==> src/rtl/prime_sequence_generator_if.sv <==
// Output stream of the prime generator: valid/ready handshake carrying one prime value.
// The master drives out_valid/out_prime and the slave drives out_ready.
interface prime_sequence_generator_if #(
    parameter int unsigned WIDTH = 8
) ();
    logic             out_valid;
    logic             out_ready;
    logic [WIDTH-1:0] out_prime;

    modport master (output out_valid, output out_prime, input out_ready);
    modport slave  (input out_valid, input out_prime, output out_ready);
endinterface

==> src/rtl/prime_sequence_generator.sv <==
// Prime sequence generator: sweeps candidates 2..2^WIDTH-1 in ascending order, tests each by
// trial division using repeated subtraction, and emits every prime on a valid/ready stream.
// Optional feature macro: PRIME_COUNT_EN adds the prime_count port (handshakes since start).
module prime_sequence_generator #(
    parameter int unsigned WIDTH = 8
) (
    input  logic                       clock,
    input  logic                       reset,
    input  logic                       start,
    prime_sequence_generator_if.master out_if,
    output logic                       busy,
    output logic                       done
`ifdef PRIME_COUNT_EN
    ,
    output logic [WIDTH-1:0]           prime_count
`endif
);
    localparam logic [WIDTH-1:0] CandMax   = {WIDTH{1'b1}};
    localparam logic [WIDTH-1:0] CandFirst = WIDTH'(2);

    typedef enum logic [2:0] {StIdle, StLoad, StTest, StMod, StEmit, StDone} state_e;

    state_e             state_q, state_d;
    logic [WIDTH-1:0]   cand_q, cand_d;
    logic [WIDTH-1:0]   div_q, div_d;
    logic [WIDTH-1:0]   rem_q, rem_d;
    // Set by an accepted start so the next LOAD begins the sweep at 2 instead of cand+1.
    logic               restart_q, restart_d;
    logic [2*WIDTH-1:0] div_sq;
    logic               start_ok;
    logic               handshake;
    logic               last_cand;
    logic               out_valid;
    logic [WIDTH-1:0]   out_prime;

    assign start_ok  = start && ((state_q == StIdle) || (state_q == StDone));
    assign handshake = (state_q == StEmit) && out_if.out_ready;
    assign last_cand = (cand_q == CandMax);
    // Full double-width square so the div*div > cand test can never overflow.
    assign div_sq    = (2*WIDTH)'(div_q) * (2*WIDTH)'(div_q);

    // State register.
    always_ff @(posedge clock or posedge reset) begin
        if (reset) begin
            state_q <= StIdle;
        end else begin
            state_q <= state_d;
        end
    end

    // Next-state logic.
    always_comb begin
        state_d = state_q;
        unique case (state_q)
            StIdle, StDone: if (start) state_d = StLoad;
            StLoad:         state_d = StTest;
            StTest:         state_d = (div_sq > (2*WIDTH)'(cand_q)) ? StEmit : StMod;
            StMod: begin
                if (rem_q >= div_q) begin
                    state_d = StMod;
                end else if (rem_q == '0) begin
                    state_d = last_cand ? StDone : StLoad;
                end else begin
                    state_d = StTest;
                end
            end
            StEmit:         if (handshake) state_d = last_cand ? StDone : StLoad;
            default:        state_d = StIdle;
        endcase
    end

    // Datapath registers: candidate, divisor, running remainder.
    always_ff @(posedge clock or posedge reset) begin
        if (reset) begin
            cand_q    <= '0;
            div_q     <= '0;
            rem_q     <= '0;
            restart_q <= 1'b0;
        end else begin
            cand_q    <= cand_d;
            div_q     <= div_d;
            rem_q     <= rem_d;
            restart_q <= restart_d;
        end
    end

    // Datapath next-state: one subtraction per MOD cycle, divisor bump on a nonzero remainder.
    always_comb begin
        cand_d    = cand_q;
        div_d     = div_q;
        rem_d     = rem_q;
        restart_d = restart_q;
        if (start_ok) restart_d = 1'b1;
        case (state_q)
            StLoad: begin
                cand_d    = restart_q ? CandFirst : cand_q + WIDTH'(1);
                div_d     = WIDTH'(2);
                rem_d     = cand_d;
                restart_d = 1'b0;
            end
            StTest: rem_d = cand_q;
            StMod: begin
                if (rem_q >= div_q) begin
                    rem_d = rem_q - div_q;
                end else if (rem_q != '0) begin
                    div_d = div_q + WIDTH'(1);
                end
            end
            default: ;
        endcase
    end

`ifdef PRIME_COUNT_EN
    logic [WIDTH-1:0] count_q, count_d;

    // Accepted-prime counter: cleared by an accepted start, held once the sweep is done.
    always_comb begin
        count_d = count_q;
        if (start_ok) begin
            count_d = '0;
        end else if (handshake) begin
            count_d = count_q + WIDTH'(1);
        end
    end

    // Counter register.
    always_ff @(posedge clock or posedge reset) begin
        if (reset) begin
            count_q <= '0;
        end else begin
            count_q <= count_d;
        end
    end

    assign prime_count = count_q;
`endif

    // Moore outputs decoded from the current state.
    always_comb begin
        out_valid = (state_q == StEmit);
        out_prime = out_valid ? cand_q : '0;
        busy      = (state_q == StLoad) || (state_q == StTest) ||
                    (state_q == StMod)  || (state_q == StEmit);
        done      = (state_q == StDone);
    end

    assign out_if.out_valid = out_valid;
    assign out_if.out_prime = out_prime;
endmodule

==> src/flat_wrapper.sv <==
// flat-port wrapper written by rule: the top's interface ports become plain ports
module prime_sequence_generator_flat 
#(
    parameter int unsigned WIDTH = 8
)
  (clock, reset, start, busy, done, out_if_out_valid, out_if_out_prime, out_if_out_ready);
  prime_sequence_generator_if #(.WIDTH(WIDTH)) out_if_i ();
  input  logic clock;
  input  logic reset;
  input  logic start;
  output logic busy;
  output logic done;
  output wire logic [$bits(out_if_i.out_valid)-1:0] out_if_out_valid;
  output wire logic [$bits(out_if_i.out_prime)-1:0] out_if_out_prime;
  input wire logic [$bits(out_if_i.out_ready)-1:0] out_if_out_ready;
  assign out_if_out_valid = out_if_i.out_valid;
  assign out_if_out_prime = out_if_i.out_prime;
  assign out_if_i.out_ready = out_if_out_ready;
  prime_sequence_generator #(.WIDTH(WIDTH)) u_core (.clock(clock), .reset(reset), .start(start), .out_if(out_if_i), .busy(busy), .done(done));
endmodule
==> config.mk <==
export PLATFORM = asap7
export DESIGN_NAME = prime_sequence_generator_flat
export DESIGN_NICKNAME = d
export VERILOG_FILES = /design/src/rtl/prime_sequence_generator_if.sv /design/src/rtl/prime_sequence_generator.sv /design/src/flat_wrapper.sv
export SDC_FILE = /design/constraint.sdc
export NUM_CORES = 1
export LEC_CHECK = 0
export ABC_AREA = 1
export BUFFER_PORTS_ARGS = -buffer_cell BUFx2_ASAP7_75t_R
export CELL_PAD_IN_SITES_DETAIL_PLACEMENT = 1
export CELL_PAD_IN_SITES_GLOBAL_PLACEMENT = 1
export CORE_ASPECT_RATIO = 0.7
export CORE_MARGIN = 0.75
export CORE_UTILIZATION = 50
export CORNER = TC
export DETAILED_ROUTE_END_ITERATION = 10
export MAX_ROUTING_LAYER = M5
export PLACE_DENSITY_LB_ADDON = 0.25
export SETUP_SLACK_MARGIN = 50.0
export SYNTH_ARGS = -nofsm -noshare
export SYNTH_HDL_FRONTEND = slang
export SYNTH_SLANG_ARGS = --single-unit
==> constraint.sdc <==
# times in ps, capacitances in fF
create_clock -name clock -period 885 [get_ports clock]
set_input_delay 132.75 -clock clock [delete_from_list [all_inputs] [get_ports clock]]
set_output_delay 132.75 -clock clock [all_outputs]
set_load 5 [all_outputs]
Yosys cells after proc, flatten, opt, wreduce, memory -nomap -nowiden
Cells that the tools add are included.
{"block": "word_totals", "ff_bits": 28, "latchBits": 0, "ramBits": 0, "romBits": 0, "inputBits": 4, "output_inout_bits": 11, "wordCells": 54, "n_memories": 0}
{"block": "op_classes", "addsub": 3, "n_mul": 1, "n_div": 0, "n_lt_le_gt_ge": 2, "n_eq_ne": 11, "shift": 0, "mux": 16, "bitwise": 0, "reduce_logical": 16}
{"op": "8-bit 2-to-1 mux", "n": 5}
{"op": "8-bit case mux with 3 select lines", "n": 1}
{"op": "3-bit 2-to-1 mux", "n": 6}
{"op": "8-bit by 1-bit adder with 8-bit output, second input constant", "n": 2}
{"op": "16-bit by 8-bit greater-than comparator with 1-bit output", "n": 1}
{"op": "8-bit by 8-bit multiplier with 16-bit output", "n": 1}
{"op": "8-bit case mux with 2 select lines", "n": 1}
{"op": "3-bit case mux with 5 select lines", "n": 1}
{"op": "8-bit == test, second input constant", "n": 1}
{"op": "8-bit greater-or-equal comparator", "n": 1}
{"op": "8-bit logical NOT", "n": 1}
{"op": "8-bit nonzero test", "n": 1}
{"op": "8-bit subtractor", "n": 1}
{"op": "3-bit by 2-bit == test with 1-bit output, second input constant", "n": 2}
{"op": "3-bit == test, second input constant", "n": 2}
{"op": "2-bit by 1-bit inequality test with 1-bit output, second input constant", "n": 3}
{"op": "1-bit logical OR", "n": 4}
{"op": "2-bit inequality test, second input constant", "n": 2}
{"op": "2-bit AND reduction", "n": 2}
{"op": "2-bit nonzero test", "n": 2}
{"op": "3-bit by 1-bit == test with 1-bit output, second input constant", "n": 1}
{"op": "3-bit logical NOT", "n": 1}
{"op": "3-bit AND reduction", "n": 1}
{"op": "3-bit nonzero test", "n": 1}
{"op": "other kinds (3)", "n": 5}

Logic depth before layout (Yosys ltp)
Gate-level depths: netlist (run 1).
{"block": "depth", "word_depth": 5, "ltp_mapped": 22, "mapped_depth_nobuf": 21}

Worst setup path after synthesis (run 1)
Ideal clock, no wire load.
{"block": "synth_path", "path_type": "register to register", "startpoint": "register u_core.div_q[1]", "endpoint": "register u_core.state_q[0]", "setup_time_ps": 23.1, "arrival_ps": 641.2, "required_time_ps": 861.9, "slack_ps": 220.7, "stages_incl_launch_ff": 22, "path_buffers": 1, "period_less_slack_ps": 664.3, "cell_sequence": "DFFASRHQNx1 > BUFx6f > NOR2x1 > NOR2x1 > AO21x1 > INVx1 > AO32x1 > FAx1 > INVx1 > FAx1 > INVx1 > FAx1 > NAND2x1 > INVx1 > NOR2x1 > XOR2x2 > OR3x1 > AOI21x1 > AND3x1 > AND3x1 > NAND3x1 > AOI21x1"}
{"block": "synth_via", "elab_chain_cells": 4, "elab_cells_between_ends": 6, "classes_between": "mul: 1; order compare: 2; mux: 3"}
{"element": "start, declared", "line_no": "prime_sequence_generator.sv:25", "rtl": "logic [WIDTH-1:0] div_q, div_d;"}
{"element": "start signal, assigned", "line_no": "prime_sequence_generator.sv:81", "rtl": "div_q <= div_d;"}
{"element": "8-bit by 8-bit multiplier with 16-bit output", "line_no": "prime_sequence_generator.sv:40", "rtl": "assign div_sq = (2*WIDTH)'(div_q) * (2*WIDTH)'(div_q);"}
{"element": "16-bit by 8-bit greater-than comparator with 1-bit output", "line_no": "prime_sequence_generator.sv:57", "rtl": "StTest: state_d = (div_sq > (2*WIDTH)'(cand_q)) ? StEmit : StMod;"}
{"element": "3-bit 2-to-1 mux", "line_no": "prime_sequence_generator.sv:57"}
{"element": "3-bit case mux with 5 select lines (*)", "line_no": "prime_sequence_generator.sv:54", "rtl": "unique case (state_q)"}
{"element": "end signal, assigned", "line_no": "prime_sequence_generator.sv:45", "rtl": "state_q <= StIdle;"}
{"element": "end signal, assigned", "line_no": "prime_sequence_generator.sv:47", "rtl": "state_q <= state_d;"}
{"element": "end, declared", "line_no": "prime_sequence_generator.sv:23", "rtl": "state_e state_q, state_d;"}
Mark *: on every way between the ends. The rest lies on a longest branch, timed or not.
A chain may end at the register's enable or synchronous reset.

Worst setup path after layout (run 1)
Same ends and word-level chain as after synthesis.

==> results of run 1 <==
==> worst min-delay path by stage <==
stage / to / slack [ps] / startpoint / cells past startpoint
2_1_floorplan: u_core.rem_q[7] / 62 / u_core.rem_q[7] / 1
3_3_place_gp: u_core.rem_q[7] / 66 / u_core.rem_q[7] / 1
3_5_place_dp: u_core.rem_q[7] / 68 / u_core.rem_q[7] / 1
4_1_cts: u_core.rem_q[7] / 67 / u_core.rem_q[7] / 1
5_1_grt: u_core.rem_q[7] / 69 / u_core.rem_q[7] / 1
6_report: u_core.rem_q[7] / 66 / u_core.rem_q[7] / 1
==> registers in the layout, summed over array words and instances (netlist names) <==
register and count:
u_core.cand_q 8, u_core.div_q 8, u_core.rem_q 8, u_core.restart_q 1, u_core.state_q 3
==> placed cells by master, fill, tap and decap left out, drive strengths merged, types with 3 or more instances in the layout <==
master,count
AND2,22
AND3,17
AO21,34
AO221,3
AO32,7
AOI21,16
AOI22,3
BUF,21
DFFASRHQN,28
FA,13
INV,67
MAJ,4
NAND2,29
NAND3,6
NOR2,70
NOR3,3
OA21,10
OAI21,17
OAI22,10
OR2,3
OR3,9
TIEHI,28
XNOR2,4
XOR2,29
==> through the flow <==
stage / std cells / power (W) / cell area [um2]
after floorplan: 454 / 0.0002471 / 52.78
after global placement: 518 / 0.0002547 / 53.63
after detailed placement: 518 / 0.0002580 / 53.63
after CTS: 522 / 0.0002766 / 54.00
after global routing: 522 / 0.0002881 / 54.00
final: 522 / 0.0002773 / 54.00
==> cell families after synthesis <==
group                    Yosys count  share of synthesized area [%]
XOR/XNOR                          33                          10.29
flip-flops                        28                          20.57
AND/OR/NAND/NOR                  163                          30.06
adder cells (fa/ha/maj)           17                          6.160
other                              1                        0.08477
AO/OA/AOI/OAI                    103                          22.18
buffers and inverters             82                          10.65
==> power breakdown <==
group	internal, W	total [W]	switching, W
clock network	0.00000671	0.0000191	0.0000124
logic	0.0000775	0.000198	0.000121
registers	0.0000428	0.0000600	0.0000172
==> worst max-delay path, stage by stage, from the launching register on <==
cell and delay, ps:
DFFASRHQNx1 122, NOR2x1 59, NOR2x1 19, AO21x1 21
INVx1 17, AO32x1 39, FAx1 52, INVx1 19
FAx1 42, INVx1 20, FAx1 96, NAND2x1 49
INVx1 17, NOR2x1 13, XOR2x2 29, OR3x1 31
AOI21x1 14, AND3x1 25, AND3x1 33, NAND3x1 18
AOI21x1 15
==> metal layers <==
layer  routed length, um  global-route usage (%)  vias up
M1                     -                       -     1394
M2                   473                   27.21     2092
M3                   504                   19.33      194
M4                   120                   2.973       19
M5                    13                   1.326        0
M6                     0                       -        0
M7                     0                       -        -
==> layout make-up <==
cell class              count  share of cell area, %
multi-input cells         316                  65.63
flip-flops and latches     28                  19.65
inverters                  66                  5.859
well taps                  62                  3.348
repair buffers             18                  2.538
tie cells                  28                  2.268
clock buffers               3                 0.5670
clock inverters             1                 0.1350
==> results.md, run 1 <==
* Status: finished, final reports clean
* Worst Skew at 3.413 ps
* Seq/Total Area, Yosys at 20.57%
* Final ANT Viol Nets at 0
* CTS Hold Buffers Added at 0
* Synth Flop Type: DFFASRHQNx1
* Worst-path clk slew at 31 ps
* Pre-CTS setup slack at approximately 110 ps
* Core ar. at 101.2 um2
* RSZ-0062 raised after global routing: no
* Crit. End Element: register
* Most frequent cells after synthesis: NOR2x1 (62), INVx1 (57), AO21x1 (33)
* RR Startpoint: u_core.div_q[1]
* Post-route setup slack at 115.5 ps
* Ratio of cells with drive above 1 in the final layout at around a quarter
* Max-slew headroom at 21.75%
* CTS tree: built
* Drc violations at 0
* Crit Path Max Fanout at 11
* Critical path arrival at 810 ps
* Reg area at roughly 11 um2
* Port Buf Inserts at 14
* Initial Util at 50.96%
* Final hold vios at 0
* Rows at 31
* Sinks on Clock Net at 28
* Worst vdd ir at 0.001852 V
* CP required at about 930 ps
* Clock Latency Late Sink at roughly 57 ps
* Drt initial violations at 80
* Startpoint types: register
* Netlist cell types at 40
* Via/cell ratio at 7.086
* Area of the multi-input gates at between 30 and 40 um2
* Area delta synth->final at 4.662%
* Number of global-route vias before repair at approximately 3400
* Max Slew Vio Count at 0
* Reg-to-reg slack, setup at ~120 ps
* Clk root buf: BUFx4
* Area of the mapped netlist at 51.60 um2
* Routed WL per cell at 2.132 um
* Crit Path Category: register to register
* H-tree depth at 1
* Post-cts repair resize count at 0
* Total Routed Length at 1.113 mm
* Crit path from: u_core.div_q[1]
* R2R depth at 20
* Worst-margin pin slew at 250.4 ps
* Avg Cell Area, Syn at 0.1208 um2
* PD cells at 5134 nW/um2
* DPL Wire Length at 928.3 um
* N_diodes at 0
* Count leader, synth: NOR2x1
* Max cap viols at 0
* Hold/Removal Path Class: register to register
* Worst hold margin at 66.50 ps
* Post CTS Setup Buffer Count at 0
* First-pass GRT wire length at 1.763 mm
* TritonCTS Buffers at 3
* Final period utilization at 86.95%
* Grt ovf at 0
* Synth warnings at 1
* Pre-antenna DRT Iters at 3
* Chip height at ~10 um
* Yosys top cell area share at a little over 20%
* Top post-synthesis cells by area: DFFASRHQNx1 (21%), NOR2x1 (11%), XOR2x2 (9.0%)
* Clock Tree Buf Depth at 2
* Vias at 3699
* Pin count of the biggest net entering global routing at 29
* Static Leakage at 46.91 nW
* DIE WIDTH at 13.64 um
* Synthesized flop and latch total at 28
* Die Area at 136.4 um2
* Final core utilization at 53.34%
* Cells after Synth at approximately 430
* # fillers at 754
* Accumulated negative setup slack at 0 ps
* Io pins at 15
* Total track usage at a little over an eighth
* RD Place Congestion at 0.6739
* Final setup vio count at 0
* Area leader, netlist: DFFASRHQNx1
* Layout Nets at about 480
* R2R Path End: u_core.state_q[0]
* Fmax at around 1300 MHz
* Tmin final at 769.5 ps
* Critical path capture point: u_core.state_q[0]
* Async set-reset flop share out of synthesis at 100.0%
Note: power is estimated with default switching activity, not from simulation.
==> run 2: changes to the inputs <==
--- a/config.mk
+++ b/config.mk
@@ -11,8 +11,9 @@
 export CELL_PAD_IN_SITES_GLOBAL_PLACEMENT = 1
 export CORE_ASPECT_RATIO = 0.7
 export CORE_MARGIN = 0.75
-export CORE_UTILIZATION = 50
+export CORE_UTILIZATION = 51
 export CORNER = TC
+export CTS_BUF_LIST = BUFx8_ASAP7_75t_R
 export DETAILED_ROUTE_END_ITERATION = 10
 export MAX_ROUTING_LAYER = M5
 export PLACE_DENSITY_LB_ADDON = 0.25
==> run 2 against run 1 <==
Cell count shrank 0.19%. Clock power increased by 28%. Worst hold slack improved by 3.2 ps. Largest power group unchanged. Sequential power shrank 4.5%. Via count increased by 2.0%.
==> results.md, run 2 (synthesis results as in run 1) <==
* RD Place Congestion at 0.6601 (was 0.6739)
* Largest regs: u_core.cand_q (8), u_core.div_q (8), u_core.rem_q (8) (unchanged)
* CP required at 915 ps (was 925 ps)
* Most frequent cells in the layout: NOR2x1 (62), INVx1 (57), AO21x1 (33) (unchanged)
* Post-cts repair resize count at 0 (unchanged)
* DPL Wire Length at 975.3 um (was 928.3 um)
* Final ANT Viol Nets at 0 (unchanged)
* Hold/Removal Path Class: register to register (unchanged)
* Port Buf Inserts at 14 (unchanged)
* Crit. End Element: register (unchanged)
* Worst hold margin at 69.68 ps (was 66.50 ps)
* Clock Tree Buf Depth at 2 (unchanged)
* Max-slew headroom at 20.64% (was 21.75%)
* Rows at 30 (was 31)
* DP Area at 53.65 um2 (was 53.63 um2)
* Ratio of cells with drive above 1 in the final layout at 24.51% (was 24.35%)
* Pre-antenna DRT Iters at 4 (was 3)
* Clock Latency Late Sink at 49 ps (was 57 ps)
* Worst hold path depth at 1 (unchanged)
* Post-Layout Inst Area at 54.25 um2 (was 54.00 um2)
* R2R Path End: u_core.state_q[0] (unchanged)
* Worst Skew at 3.320 ps (was 3.413 ps)
* Final hold vios at 0 (unchanged)
* H-tree depth at 1 (unchanged)
* PD cells at 5270 nW/um2 (was 5134 nW/um2)
* Io pins at 15 (unchanged)
* Number of global-route vias before repair at 3581 (was 3416)
* Static Leakage at 47.44 nW (was 46.91 nW)
* RSZ-0062 raised after global routing: no (unchanged)
* RR Startpoint: u_core.div_q[3] (was u_core.div_q[1])
* Critical path arrival at 775 ps (was 810 ps)
* Reg-to-reg slack, setup at 140 ps (was 116 ps)
* R2R depth at 19 (was 20)
* Status: finished, final reports clean (unchanged)
* Chip height at 9.915 um (was 9.999 um)
* Max Slew Vio Count at 0 (unchanged)
* Via/cell ratio at 7.242 (was 7.086)
* Pwr Total at 0.0002859 W (was 0.0002773 W)
* Crit path max-delay cell type: FAx1 (was DFFASRHQNx1)
* TritonCTS Buffers at 3 (unchanged)
* Vias at 3773 (was 3699)
* Final period utilization at 84.23% (was 86.95%)
* Dpl cells at 517 (was 518)
* N_diodes at 0 (unchanged)
* CTS tree: built (unchanged)
* Hold Path End: u_core.rem_q[7] (unchanged)
* Post CTS Setup Buffer Count at 0 (unchanged)
* CTS Hold Buffers Added at 0 (unchanged)
* Pin count of the biggest net entering global routing at 29 (unchanged)
* Core ar. at 97.10 um2 (was 101.2 um2)
* Total track usage at 14.53% (was 13.58%)
* Drt initial violations at 80 (unchanged)
* Slowest cell delay on critical path at 97 ps (was 122 ps)
* Crit Path Category: register to register (unchanged)
* DIE WIDTH at 13.52 um (was 13.64 um)
* Fmax at 1342 MHz (was 1300 MHz)
* Accumulated negative setup slack at 0 ps (unchanged)
* Final setup vio count at 0 (unchanged)
* Clk root buf: BUFx8 (was BUFx4)
* Most common cell after layout, fill and taps aside: NOR2x1 (unchanged)
* Grt ovf at 0 (unchanged)
* Initial Util at 53.14% (was 50.96%)
* Sinks on Clock Net at 28 (unchanged)
* Total Routed Length at 1.157 mm (was 1.113 mm)
* Drc violations at 0 (unchanged)
* Area delta synth->final at 5.142% (was 4.662%)
* First-pass GRT wire length at 1.869 mm (was 1.763 mm)
* Worst-margin pin slew at 254.0 ps (was 250.4 ps)
* Hold path startpoint: u_core.rem_q[7] (unchanged)
* Startpoint types: register (unchanged)
* Worst vdd ir at 0.001813 V (was 0.001852 V)
* Crit Path Max Fanout at 8 (was 11)
* Worst-path clk slew at 21 ps (was 31 ps)
* Tmin final at 745.4 ps (was 769.5 ps)
* Die Area at 134.1 um2 (was 136.4 um2)
* Routed WL per cell at 2.221 um (was 2.132 um)
* Non-filler cells, final at 521 (was 522)
* Critical Path, Cell by Cell: BUFx3, NOR2x1, XOR2x2, XOR2x2, FAx1, INVx1, FAx1, INVx1, FAx1, NAND2x1, INVx1, NOR2x1, XOR2x2, OR3x1, AOI21x1, AND3x1, AND3x1, NAND3x1, AOI21x1 (was NOR2x1, NOR2x1, AO21x1, INVx1, AO32x1, FAx1, INVx1, FAx1, INVx1, FAx1, NAND2x1, INVx1, NOR2x1, XOR2x2, OR3x1, AOI21x1, AND3x1, AND3x1, NAND3x1, AOI21x1)
* Layout Nets at 479 (was 478)
* Max cap viols at 0 (unchanged)
-- run 2: cell count changes in the layout (fill, tap and decap cells not counted) --
cell	delta
BUFx8	+3
BUFx3	+1
BUFx4	-3
-- run 2: power breakdown --
group	switching, W	internal, W	total, W
logic	0.000126	0.0000783	0.000204
registers	0.0000144	0.0000429	0.0000573
clock network	0.0000124	0.0000121	0.0000245
-- run 2: per-stage QoR --
stage	worst slack (ps)	util, %
after floorplan	220.7	-
after global placement	157.5	55.26
after detailed placement	136.9	55.26
after CTS	139.0	55.87
after global routing	107.9	55.87
final	139.6	55.87
-- run 2: cell type report --
class / count / area, um2
tie cells: 28 / 1.225
inverters: 66 / 3.164
well taps: 60 / 1.750
clock buffers: 3 / 0.5249
repair buffers: 19 / 1.458
multi-input cells: 316 / 35.44
clock inverters: 1 / 0.07290
fillers: 747 / 42.85
flip-flops and latches: 28 / 10.61
-- run 2: worst max-delay path by stage --
stage          cells after the start             from  slack (ps)           endpoint
2_1_floorplan                     21  u_core.div_q[1]         221  u_core.state_q[0]
3_3_place_gp                      19  u_core.div_q[3]         158  u_core.state_q[0]
3_5_place_dp                      19  u_core.div_q[3]         137  u_core.state_q[0]
4_1_cts                           19  u_core.div_q[3]         139  u_core.state_q[0]
5_1_grt                           19  u_core.div_q[3]         108  u_core.state_q[0]
6_report                          19  u_core.div_q[3]         140  u_core.state_q[0]
-- run 2: per-layer routing --
| layer | wire [um] | track usage, % | share of wire, % | vias up |
|---|---|---|---|---|
| M6 | 0 | - | 0 | 0 |
| M1 | - | - | - | 1396 |
| M2 | 491 | 29.24 | 42 | 2167 |
| M4 | 105 | 2.024 | 9.1 | 17 |
| M7 | 0 | - | 0 | - |
| M3 | 549 | 21.76 | 47 | 193 |
| M5 | 11 | 0.9569 | 0.95 | 0 |
-- run 2: critical path, delay by kind of cell, from the launching register on --
| family | cells | cell delay [ps] |
|---|---|---|
| simple gates | 7 | 203 |
| fa+ha+maj | 3 | 190 |
| buf+inv | 4 | 104 |
| xor+xnor | 3 | 103 |
| flops | 1 | 91 |
| compound gates | 2 | 31 |
==> run 3: changes to the inputs <==
==> constraint.sdc (replaced) <==
# times in ps, capacitances in fF
create_clock -name clock -period 705 [get_ports clock]
set_input_delay 105.75 -clock clock [delete_from_list [all_inputs] [get_ports clock]]
set_output_delay 105.75 -clock clock [all_outputs]
set_load 5 [all_outputs]
==> run 3 against run 2 <==
Sequential cell count unchanged. Global-route usage increased by 0.33 points. Total power increased by 28%. Non-clock buffer count increased by 34. Die area unchanged. Clock power increased by 28%. Cell count increased by 6.5%. Design area increased by 7.0%. Routed wire length increased by 5.4%.
==> results.md, run 3 (synthesis results as in run 1) <==
* Crit Path Max Fanout at 4 (was 8)
* Static Leakage at 55.86 nW (was 47.44 nW)
* Hold/Removal Path Class: register to register (unchanged)
* RSZ-0062 raised after global routing: yes (was no)
* Post-route setup slack at 65.68 ps (was 139.6 ps)
* TritonCTS Buffers at 3 (unchanged)
* Max Slew Vio Count at 0 (unchanged)
* Worst-path clk slew at 23 ps (was 21 ps)
* Total Routed Length at 1.219 mm (was 1.157 mm)
* Final hold vios at 0 (unchanged)
* DP Area at 54.11 um2 (was 53.65 um2)
* Final period utilization at 90.68% (was 84.23%)
* Routed WL per cell at 2.196 um (was 2.221 um)
* Final core utilization at 59.76% (was 55.87%)
* Number of global-route vias before repair at 3597 (was 3581)
* Initial Util at 53.14% (unchanged)
* WP buf/inv at 5 (was 4)
* Sinks on Clock Net at 28 (unchanged)
* Pre-antenna DRT Iters at 4 (unchanged)
* Largest regs: u_core.cand_q (8), u_core.div_q (8), u_core.rem_q (8) (unchanged)
* Hold Path End: u_core.rem_q[7] (unchanged)
* Combinational share of power at 71.5% (was 71.4%)
* Drc violations at 0 (unchanged)
* Grt ovf at 0 (unchanged)
* Clock Tree Buf Depth at 2 (unchanged)
* Chip height at 9.915 um (unchanged)
* Internal power at 0.0001728 W (was 0.0001334 W)
* Core ar. at 97.10 um2 (unchanged)
* Crit path max-delay cell type: DFFASRHQNx1 (was FAx1)
* Pwr Total at 0.0003649 W (was 0.0002859 W)
* Final setup vio count at 0 (unchanged)
* Via/cell ratio at 7.090 (was 7.242)
* CTS Hold Buffers Added at 0 (unchanged)
* Ratio of cells with drive above 1 in the final layout at 31.92% (was 24.51%)
* Worst vdd ir at 0.002526 V (was 0.001813 V)
* H-tree depth at 1 (unchanged)
* Pre-CTS setup slack at -10.45 ps (was 136.9 ps)
* Critical path's top delay family: simple AND/OR/NAND/NOR gates (unchanged)
* Io pins at 15 (unchanged)
* Clock Latency Late Sink at 50 ps (was 49 ps)
* Worst-margin pin slew at 266.1 ps (was 254.0 ps)
* Power share of the sequential group at 19.9% (was 20.1%)
* Top cell by count, worst path: FAx1
* Critical Path, Cell by Cell: NOR2x2, NOR2x1, AO21x1, INVx2, AO32x1, FAx1, INVx1, FAx1, INVx1, FAx1, BUFx3, BUFx6f, NOR2x2, NOR2x1, XOR2x2, OR3x1, AOI21x1, AND3x1, AND3x2, NAND3x1, NAND2x1 (was BUFx3, NOR2x1, XOR2x2, XOR2x2, FAx1, INVx1, FAx1, INVx1, FAx1, NAND2x1, INVx1, NOR2x1, XOR2x2, OR3x1, AOI21x1, AND3x1, AND3x1, NAND3x1, AOI21x1)
* Area delta synth->final at 12.46% (was 5.142%)
* PD cells at 6288 nW/um2 (was 5270 nW/um2)
* Accumulated negative setup slack at 0 ps (unchanged)
* RD Place Congestion at 0.6647 (was 0.6601)
* Slowest cell delay on critical path at 82 ps (was 97 ps)
* CP required at 735 ps (was 915 ps)
* R2R depth at 21 (was 19)
* Layout Nets at 513 (was 479)
* Crit. End Element: register (unchanged)
* Sw Ratio at 52.63% (was 53.34%)
* Die Area at 134.1 um2 (unchanged)
* Hold path startpoint: u_core.rem_q[7] (unchanged)
* Crit Path Category: register to register (unchanged)
* CTS tree: built (unchanged)
* N_diodes at 0 (unchanged)
* Startpoint types: register (unchanged)
* Final ANT Viol Nets at 0 (unchanged)
* First-pass GRT wire length at 1.892 mm (was 1.869 mm)
* Pin count of the biggest net entering global routing at 29 (unchanged)
* Critical path arrival at 670 ps (was 775 ps)
* DIE WIDTH at 13.52 um (unchanged)
* Port Buf Inserts at 14 (unchanged)
* Tmin final at 639.3 ps (was 745.4 ps)
* Clk root buf: BUFx8 (unchanged)
* Sw Pwr at 0.0001920 W (was 0.0001525 W)
* R2R Path End: u_core.state_q[1] (was u_core.state_q[0])
* Fmax at 1564 MHz (was 1342 MHz)
* Max-slew headroom at 16.85% (was 20.64%)
* Worst hold path depth at 1 (unchanged)
* Status: finished, final reports clean (unchanged)
* RR Startpoint: u_core.div_q[6] (was u_core.div_q[3])
* Rows at 30 (unchanged)
* Drt initial violations at 82 (was 80)
* Vias at 3935 (was 3773)
* Most frequent cells in the layout: INVx1 (55), NOR2x1 (55), BUFx3 (35) (was NOR2x1 (62), INVx1 (57), AO21x1 (33))
* Worst Skew at 3.995 ps (was 3.320 ps)
* Post-Layout Inst Area at 58.03 um2 (was 54.25 um2)
* Max cap viols at 0 (unchanged)
* DPL Wire Length at 974.7 um (was 975.3 um)
* Reg-to-reg slack, setup at 66 ps (was 140 ps)
* Total track usage at 14.86% (was 14.53%)
* Clock share of power at 8.6% (about the same)
[run 3: worst reg2reg max path, stage delays in order (launching register included)]
cell and delay, ps:
DFFASRHQNx1 82, NOR2x2 28, NOR2x1 17, AO21x1 24
INVx2 13, AO32x1 34, FAx1 51, INVx1 22
FAx1 40, INVx1 19, FAx1 53, BUFx3 27
BUFx6f 20, NOR2x2 12, NOR2x1 15, XOR2x2 28
OR3x1 30, AOI21x1 14, AND3x1 25, AND3x2 33
NAND3x1 17, NAND2x1 19
[run 3: layer usage]
layer  part of all wire, %  global-route usage, %  wire, um
M2                      42                  30.98       513
M3                      46                  20.61       558
M4                      11                  2.597       130
M5                     1.4                  1.467        17
M6                       0                      -         0
M7                       0                      -         0
[run 3: power by group through the flow]
| stage | Clock (W) | Combinational, W | Sequential, W |
|---|---|---|---|
| floorplan | 0 | 0.000241 | 0.0000699 |
| global placement | 0 | 0.000246 | 0.0000758 |
| detailed placement | 0 | 0.000250 | 0.0000761 |
| CTS | 0.0000318 | 0.000258 | 0.0000724 |
| global route | 0.0000331 | 0.000273 | 0.0000737 |
| finish | 0.0000313 | 0.000261 | 0.0000725 |
[run 3: layout make-up]
class,count,area (um2)
multi-input combinational,316,35.98
tie,28,1.225
fill,765,39.07
sequential,28,10.61
clock buffer,3,0.5249
tap,60,1.750
timing repair buffer,53,4.666
clock inverter,1,0.07290
inverter,66,3.193
[run 3: timing repair]
| action | CTS | global route |
|---|---|---|
| resized for setup | 0 | 10 |
| pin swaps | 3 | 16 |
| setup endpoints to repair | 3 | 3 |
| setup buffers | 12 | 19 |
| gates cloned | 0 | 0 |
[run 3: through the flow]
stage	hold WS, ps	instances
after CTS	68.67	536
after global routing	71.97	555
after global placement	65.62	520
after detailed placement	69.39	520
final	69.00	555
after floorplan	62.09	454
[run 3: worst max-delay path by stage]
stage                        end  slack (ps)  depth (start not counted)            start
6_report       u_core.state_q[1]          66                         21  u_core.div_q[6]
2_1_floorplan  u_core.state_q[2]          52                         18  u_core.div_q[3]
3_3_place_gp   u_core.state_q[0]          -3                         20  u_core.div_q[1]
4_1_cts        u_core.state_q[2]          54                         18  u_core.div_q[6]
3_5_place_dp   u_core.state_q[1]         -10                         20  u_core.div_q[1]
5_1_grt        u_core.state_q[2]          36                         19  u_core.div_q[5]
